File: src/rtl/icache_pkg.sv
// rtl/icache_pkg.sv - shared types and geometry for the direct-mapped instruction cache
package icache_pkg;

    localparam int IIDX_W = 4;
    localparam int ITAG_W = 32 - IIDX_W - 2;

    typedef logic [31:0] word_t;

    // Fetch address split: tag | frame index | byte offset.
    typedef struct packed {
        logic [ITAG_W-1:0] tag;
        logic [IIDX_W-1:0] idx;
        logic [1:0]        bytoff;
    } icachef_t;

    // One cache frame holds exactly one instruction word.
    typedef struct packed {
        logic              valid;
        logic [ITAG_W-1:0] tag;
        word_t             data;
    } icache_frame_t;

    typedef enum logic {
        IDLE = 1'b0,
        FILL = 1'b1
    } icache_state_t;

    // Saturating increment used by both statistics counters.
    function automatic word_t sat_inc(input word_t v);
        return (v == '1) ? v : v + 32'd1;
    endfunction

endpackage

File: src/rtl/icache.sv
// rtl/icache.sv - direct-mapped one-word-per-block instruction cache with single-word fill
module icache
    import icache_pkg::word_t, icache_pkg::icache_frame_t, icache_pkg::icache_state_t,
           icache_pkg::IDLE, icache_pkg::FILL, icache_pkg::sat_inc;
#(
    parameter int IIDX_W = icache_pkg::IIDX_W,
    parameter int ITAG_W = icache_pkg::ITAG_W
) (
    input  logic        CLK,
    input  logic        nRST,
    input  logic        imemREN,
    input  logic [31:0] imemaddr,
    output logic        ihit,
    output logic [31:0] imemload,
    output logic        iREN,
    output logic [31:0] iaddr,
    input  logic        iwait,
    input  logic [31:0] iload,
    output logic [31:0] hit_count,
    output logic [31:0] miss_count
);

    localparam int NFRAMES = 1 << IIDX_W;

    icache_frame_t     frames [NFRAMES];
    icache_state_t     state;
    icache_state_t     state_next;
    word_t             miss_addr;
    word_t             hit_cnt;
    word_t             miss_cnt;

    logic [ITAG_W-1:0] req_tag;
    logic [IIDX_W-1:0] req_idx;
    logic [ITAG_W-1:0] miss_tag;
    logic [IIDX_W-1:0] miss_idx;
    logic              lookup_hit;
    logic              fill_done;
    logic              count_hit;
    logic              count_miss;

    assign req_tag  = imemaddr[31:IIDX_W+2];
    assign req_idx  = imemaddr[IIDX_W+1:2];
    assign miss_tag = miss_addr[31:IIDX_W+2];
    assign miss_idx = miss_addr[IIDX_W+1:2];

    assign lookup_hit = imemREN && frames[req_idx].valid && (frames[req_idx].tag == req_tag);
    assign fill_done  = (state == FILL) && !iwait;

    assign hit_count  = hit_cnt;
    assign miss_count = miss_cnt;

    // State register; an abandoned fill simply returns to IDLE on reset.
    always_ff @(posedge CLK or negedge nRST) begin
        if (!nRST) begin
            state <= IDLE;
        end else begin
            state <= state_next;
        end
    end

    // Lookup in IDLE, fill request and fill-complete bypass in FILL.
    always_comb begin
        state_next = state;
        ihit       = 1'b0;
        imemload   = '0;
        iREN       = 1'b0;
        iaddr      = '0;
        count_hit  = 1'b0;
        count_miss = 1'b0;
        case (state)
            IDLE: begin
                if (imemREN) begin
                    if (lookup_hit) begin
                        ihit      = 1'b1;
                        imemload  = frames[req_idx].data;
                        count_hit = 1'b1;
                    end else begin
                        count_miss = 1'b1;
                        state_next = FILL;
                    end
                end
            end
            FILL: begin
                iREN  = 1'b1;
                iaddr = miss_addr;
                if (!iwait) begin
                    state_next = IDLE;
                    // Forward the arriving word only if the fetch still wants it.
                    if (imemREN && (imemaddr == miss_addr)) begin
                        ihit     = 1'b1;
                        imemload = iload;
                    end
                end
            end
            default: begin
                state_next = IDLE;
            end
        endcase
    end

    // Capture the missing address; it drives iaddr unchanged for the whole fill.
    always_ff @(posedge CLK or negedge nRST) begin
        if (!nRST) begin
            miss_addr <= '0;
        end else if (count_miss) begin
            miss_addr <= imemaddr;
        end
    end

    // Frame array: cleared on reset, written only when a fill completes.
    always_ff @(posedge CLK or negedge nRST) begin
        if (!nRST) begin
            for (int i = 0; i < NFRAMES; i++) begin
                frames[i] <= '0;
            end
        end else if (fill_done) begin
            frames[miss_idx] <= '{valid: 1'b1, tag: miss_tag, data: iload};
        end
    end

    // Saturating hit/miss statistics; the fill bypass is not counted as a hit.
    always_ff @(posedge CLK or negedge nRST) begin
        if (!nRST) begin
            hit_cnt  <= '0;
            miss_cnt <= '0;
        end else begin
            if (count_hit) begin
                hit_cnt <= sat_inc(hit_cnt);
            end
            if (count_miss) begin
                miss_cnt <= sat_inc(miss_cnt);
            end
        end
    end

endmodule

File: config.mk
export PLATFORM = ihp-sg13g2
export DESIGN_NAME = icache
export DESIGN_NICKNAME = d
export VERILOG_FILES = /design/src/rtl/icache_pkg.sv /design/src/rtl/icache.sv
export SDC_FILE = /design/constraint.sdc
export NUM_CORES = 2
export LEC_CHECK = 0
export BUFFER_PORTS_ARGS = -buffer_cell sg13g2_buf_2
export CORE_MARGIN = 20
export CORE_UTILIZATION = 28
export DETAILED_ROUTE_END_ITERATION = 10
export PLACE_DENSITY_LB_ADDON = 0.3
export SLEW_MARGIN = 20
export SYNTH_ARGS = -nofsm -noshare
export SYNTH_HDL_FRONTEND = slang
export SYNTH_SLANG_ARGS = --single-unit
File: constraint.sdc
create_clock -name CLK -period 2.9 [get_ports CLK]
set_input_delay 0.29 -clock CLK [delete_from_list [all_inputs] [get_ports CLK]]
set_output_delay 0.29 -clock CLK [all_outputs]
set_load 0.1 [all_outputs]
**Yosys cells after proc, flatten, opt, wreduce, memory -nomap -nowiden**

Cells that the tools add are included.

- Register bits: 1041
- Output and inout bits: 130
- Word-level logic and storage cells: 98

- Add/sub/neg operators: 2
- $lt $le $gt $ge: 3
- Eq/ne operators: 4
- Multiplexer cells: 24
- Bitwise gates (word level): 5
- Reduce and logical (&&, ||, !) cells: 8

Operators with widths:

| cell | count |
|---|---|
| $bwmux W944 | 1 |
| $bmux W59 S4 | 1 |
| $demux W59 S4 | 1 |
| $mux W59 | 3 |
| $mux W32 | 5 |
| $add A32 B1 Y32 const B | 2 |
| $eq A32 B32 Y1 const B | 2 |
| $pmux W32 S2 | 1 |
| $eq A32 B32 Y1 | 1 |
| $eq A26 B26 Y1 | 1 |
| $ge A5 B5 Y1 const B | 2 |
| $mux W1 | 10 |
| $not A4 Y5 | 2 |
| $logic_and A1 B1 Y1 | 5 |
| $lt A5 B1 Y1 const B | 1 |
| $pmux W1 S2 | 2 |
| $reduce_and A2 Y1 | 2 |
| $not A1 Y1 | 3 |
| $logic_not A1 Y1 | 1 |

**Longest topological paths before layout**

- Depth after elaboration: 10
- Mapped depth: 17

**Least setup slack after synthesis**

Ideal clock, no wire load.

- Kind: input to output
- From: in imemaddr[4]
- To: out imemload[11]
- Arrival time: 2173 ps
- Setup slack: 437 ps
- Stages: 13
- Cells stage by stage: buf_8 > buf_8 > buf_4 > mux4_1 > mux4_1 > xor2_1 > nor3_1 > nand4_1 > nor4_2 > buf_8 > buf_2 > a22oi_1 > inv_1

- Cells in the longest elaborated chain, start to end: 9

RTL lines:

| what | RTL line | text |
|---|---|---|
| start, declared | icache.sv:12 | `input logic [31:0] imemaddr,` |
| $not A4 Y5 (implied by the code) | icache.sv:46, icache.sv:75 |  |
| $bmux W59 S4 | icache.sv:46, icache.sv:75 |  |
| $mux W59 (implied by the code) (2 in series) | icache.sv:75 | `imemload = frames[req_idx].data;` |
| $eq A26 B26 Y1 or $logic_and A1 B1 Y1 (tied branches) | icache.sv:46 | `assign lookup_hit = imemREN && frames[req_idx].valid && (frames[req_idx].tag == req_tag);` |
| $logic_and A1 B1 Y1 | icache.sv:46 |  |
| $mux W32 | icache.sv:73 | `if (lookup_hit) begin` |
| $mux W32 | icache.sv:72 | `if (imemREN) begin` |
| $pmux W32 S2 (*) | icache.sv:70 | `case (state)` |
| end, declared | icache.sv:14 | `output logic [31:0] imemload,` |

Mark *: on every way between the ends. The rest lies on a longest branch, timed or not. The select of a mux whose other input is x is not followed.

**Worst setup path after layout**

- From: in imemaddr[4]
- To: out imemload[6]

The elaborated chain is that of the path after synthesis.

==> out/results.ini <==
[final_layout]
fill_cells=19071
drive_above_1_share_pct=14.8
instances_no_fill=3929
diodes=0
nets=3994
synthToLayoutAreaGrowth_pct=16.8

[clock_network]
cts_tree=done
path_clk_slew_ns=0.02
root_buffer=buf_16
cts_sinks=1041
htreeDepth=5
insertion_delay_ns=0.43
cts_buffer_depth=4
cts_buffers=180

[critical_path]
cp_num_buf_inv=10
crit_fanout=8
cp_data_arrival_time_ns=2.65
endpoint_kind=output pin
path_cells=buf_2 > buf_8 > buf_8 > buf_8 > mux4_1 > mux2_1 > xnor2_1 > nand3_1 > a221oi_1 > buf_2 > nand3_1 > nor4_2 > buf_8 > buf_16 > a22oi_1 > inv_1 > buf_8 > buf_16
critPathKind=in2out
cp-start-kind=input pin
cpLargestDelayFamily=buffers and inverters
cp_slowest_cell=a221oi_1
slowest_delay_ns=0.29
cp.required_ns=2.61
crit_top_cell=buf_8

[sta]
fin_crit_ns=2.94
fin_tns_setup_ns=-0.119
max_clock_freq_mhz=340
rsz0062_at_grt=true
worst_slack_ns=-0.0378
skew_ns=0.0259
worst_pin_slew_ns=0.664
setup_violations=5
hold_viol=0
finalCritPeriodShare_pct=101
slew_headroom_pct=73.5
drv_fanout=1
drv_slew=0

[routing]
avgRoutedWirePerCell_um=48.8
vias_per_cell=7.13
final_antenna_net_count=0
first_iter_violations=976
drt-total-wl_um=192000
vias=28016
drt_first_pass_iters=4
remaining_drc_errors=0

[pwr]
power.leakage_nw=14100
p_per_area_nw_per_um2=497
p_switching_mw=9.69
p_sw_share_pct=18.9
irDropWorstVdd_mv=6.81
p_clk_share_pct=27.0
p_comb_share_pct=15.3
p_seq_share_pct=57.7
p_int_mw=41.7

[synthesis]
synth_cells=3217
ys_seq_elements=1041
syn_area_per_cell_sq_um=27.5
syn-cell-area_sq_um=88600
ys.flop_type=dfrbpq_1
yosysSeqAreaShare_pct=57.6
ys_types=34
synth_warnings=1
synth_nets=3285

[die]
start_util_pct=28.2
num_rows=148
core_area_sq_um=314000
die_height_um=602
nWellTaps=0
dieArea_sq_um=363000
ioPinCount=198
die_w_um=602

[place]
dp_hpwl_um=141000
port_buffers=197
gp_congestion=0.481
placed_cells=3700

[hold_path]
hp-class=in2reg

[status]
violations=fanout limit, setup timing
status=finished with violations

[global_routing]
overflow=0
grt_max_degree=17
grt_pass1_vias=32109
antenna_found_initial=2
grt_pass1_wl_um=276000
grt_usage_pct=6.72

[flow_run]
maxCapViolations=0

[routing by layer]
| layer | track usage, % | vias to the layer above | routed length (um) |
|---|---|---|---|
| Metal1 | - | 14244 | - |
| Metal2 | 14.4 | 13625 | 92300 |
| Metal3 | 12.5 | 133 | 98100 |
| Metal4 | 0.0158 | 14 | 1220 |
| Metal5 | 0.0463 | - | 369 |
[cells in the mapped netlist (30+ instances only)]
library cell	n	share of area (%)
dfrbpq_1	1041	58
mux2_1	1033	21
buf_1	302	2.5
mux4_1	265	11
xnor2_1	73	1.2
xor2_1	53	0.87
inv_1	51	0.31
and2_1	47	0.48
buf_2	40	0.41
a22oi_1	33	0.40
nand2_1	33	0.27
nand4_1	33	0.41
nand3_1	30	0.31
[repair_timing]
action / 4_1_cts / 5_1_grt
setup endpoints to repair: 31 / 33
setup buffers: 5 / 4
pin swaps: 6 / 4
endpoints found under the hold margin: 53 / 12
gates resized for setup: 47 / 9
hold buffers: 24 / 12
[power groups by stage]
stage / clock, mW / combinational [mW] / sequential (mW)
floorplan: 0 / 6.06 / 29.2
global placement: 0 / 7.83 / 29.8
detailed placement: 0 / 7.87 / 29.8
CTS: 14.0 / 7.92 / 29.7
global route: 14.5 / 8.50 / 30.1
finish: 13.9 / 7.87 / 29.7
[cell type report]
| cell class | count | area [sq um] | area share, % |
|---|---|---|---|
| clock buffers | 184 | 8350 | 8.07 |
| clock inverters | 1 | 5.44 | 0.00526 |
| inverters | 53 | 348 | 0.337 |
| multi-input cells | 1735 | 33800 | 32.6 |
| flip-flops and latches | 1041 | 51000 | 49.3 |
| repair buffers | 915 | 9960 | 9.63 |
[placed cells by master, fill, tap and decap left out, drive strengths merged]
| master | Yosys | final |
|---|---|---|
| xnor2 | 73 | 73 |
| nand2b | 9 | 9 |
| mux4 | 265 | 265 |
| nand4 | 33 | 33 |
| a21o | 3 | 3 |
| dlygate4sd3 | 0 | 36 |
| o21ai | 7 | 7 |
| nor4 | 22 | 22 |
| and4 | 11 | 11 |
| nor2b | 3 | 3 |
| and3 | 9 | 9 |
| or3 | 1 | 1 |
| a22oi | 33 | 33 |
| a221oi | 2 | 2 |
| and2 | 47 | 47 |
| nand3 | 30 | 30 |
| mux2 | 1033 | 1033 |
| nor3 | 28 | 28 |
| dfrbpq | 1041 | 1041 |
| buf | 388 | 1063 |
| xor2 | 53 | 53 |
| inv | 53 | 54 |
| nand2 | 33 | 33 |
| nor2 | 17 | 17 |
| a21oi | 6 | 6 |
| or2 | 17 | 17 |
[stage by stage]
step / cell area [sq um] / util (%) / setup WS (ns) / total power, mW / hold slack [ns]
2_1_floorplan: 88600 / - / 0.437 / 35.2 / 0.263
5_1_grt: 103000 / 32.9 / -0.290 / 53.1 / 0.000900
3_5_place_dp: 94100 / 29.9 / -0.218 / 37.6 / 0.276
3_3_place_gp: 94100 / 29.9 / -0.236 / 37.6 / 0.274
6_report: 103000 / 32.9 / -0.0378 / 51.4 / 0.117
4_1_cts: 103000 / 32.8 / -0.0884 / 51.5 / 0.00601
[state kept, by name, summed over array words and instances (netlist names)]
register	count
hit_count	32
miss_addr	32
miss_count	32
frames	944
state	1
[worst reg2reg max path: stages (launching register included)]
cell      delay (ns)
dfrbpq_1        0.25
buf_1           0.24
and2_1          0.20
nor2b_1         0.27
nand2_1         0.18
nor2_1          0.54
buf_1           0.51
mux2_1          0.26
[cell families (layout without fill, tap and decap cells)]
| kind of cell | count (synthesis) | in the layout | synth area share, % |
|---|---|---|---|
| AOI/OAI and AO/OA | 51 | 51 | 0.613 |
| xor gates and xnor gates | 126 | 126 | 2.06 |
| buffers and inverters | 441 | 1153 | 4.31 |
| DFF | 1041 | 1041 | 57.6 |
| muxes | 1298 | 1298 | 32.6 |
| and+or+nand+nor | 260 | 260 | 2.87 |
[path summary, 6_finish.rpt]
kind	from	to	slack, ns	cells after the start
min in group asynchronous	nRST	frames[787]$_DFFE_PN0P_	0.17	1
worst max-delay path	imemaddr[4]	imemload[6]	-0.04	18
max in group asynchronous	nRST	frames[892]$_DFFE_PN0P_	1.69	6
worst max register to register	state$_DFF_PN0_	frames[405]$_DFFE_PN0P_	0.32	7
worst min register to register	frames[825]$_DFFE_PN0P_	frames[825]$_DFFE_PN0P_	0.28	1
worst min-delay path	imemaddr[30]	miss_addr[30]$_DFFE_PN0P_	0.12	2
(Power assumes the default switching activity.)
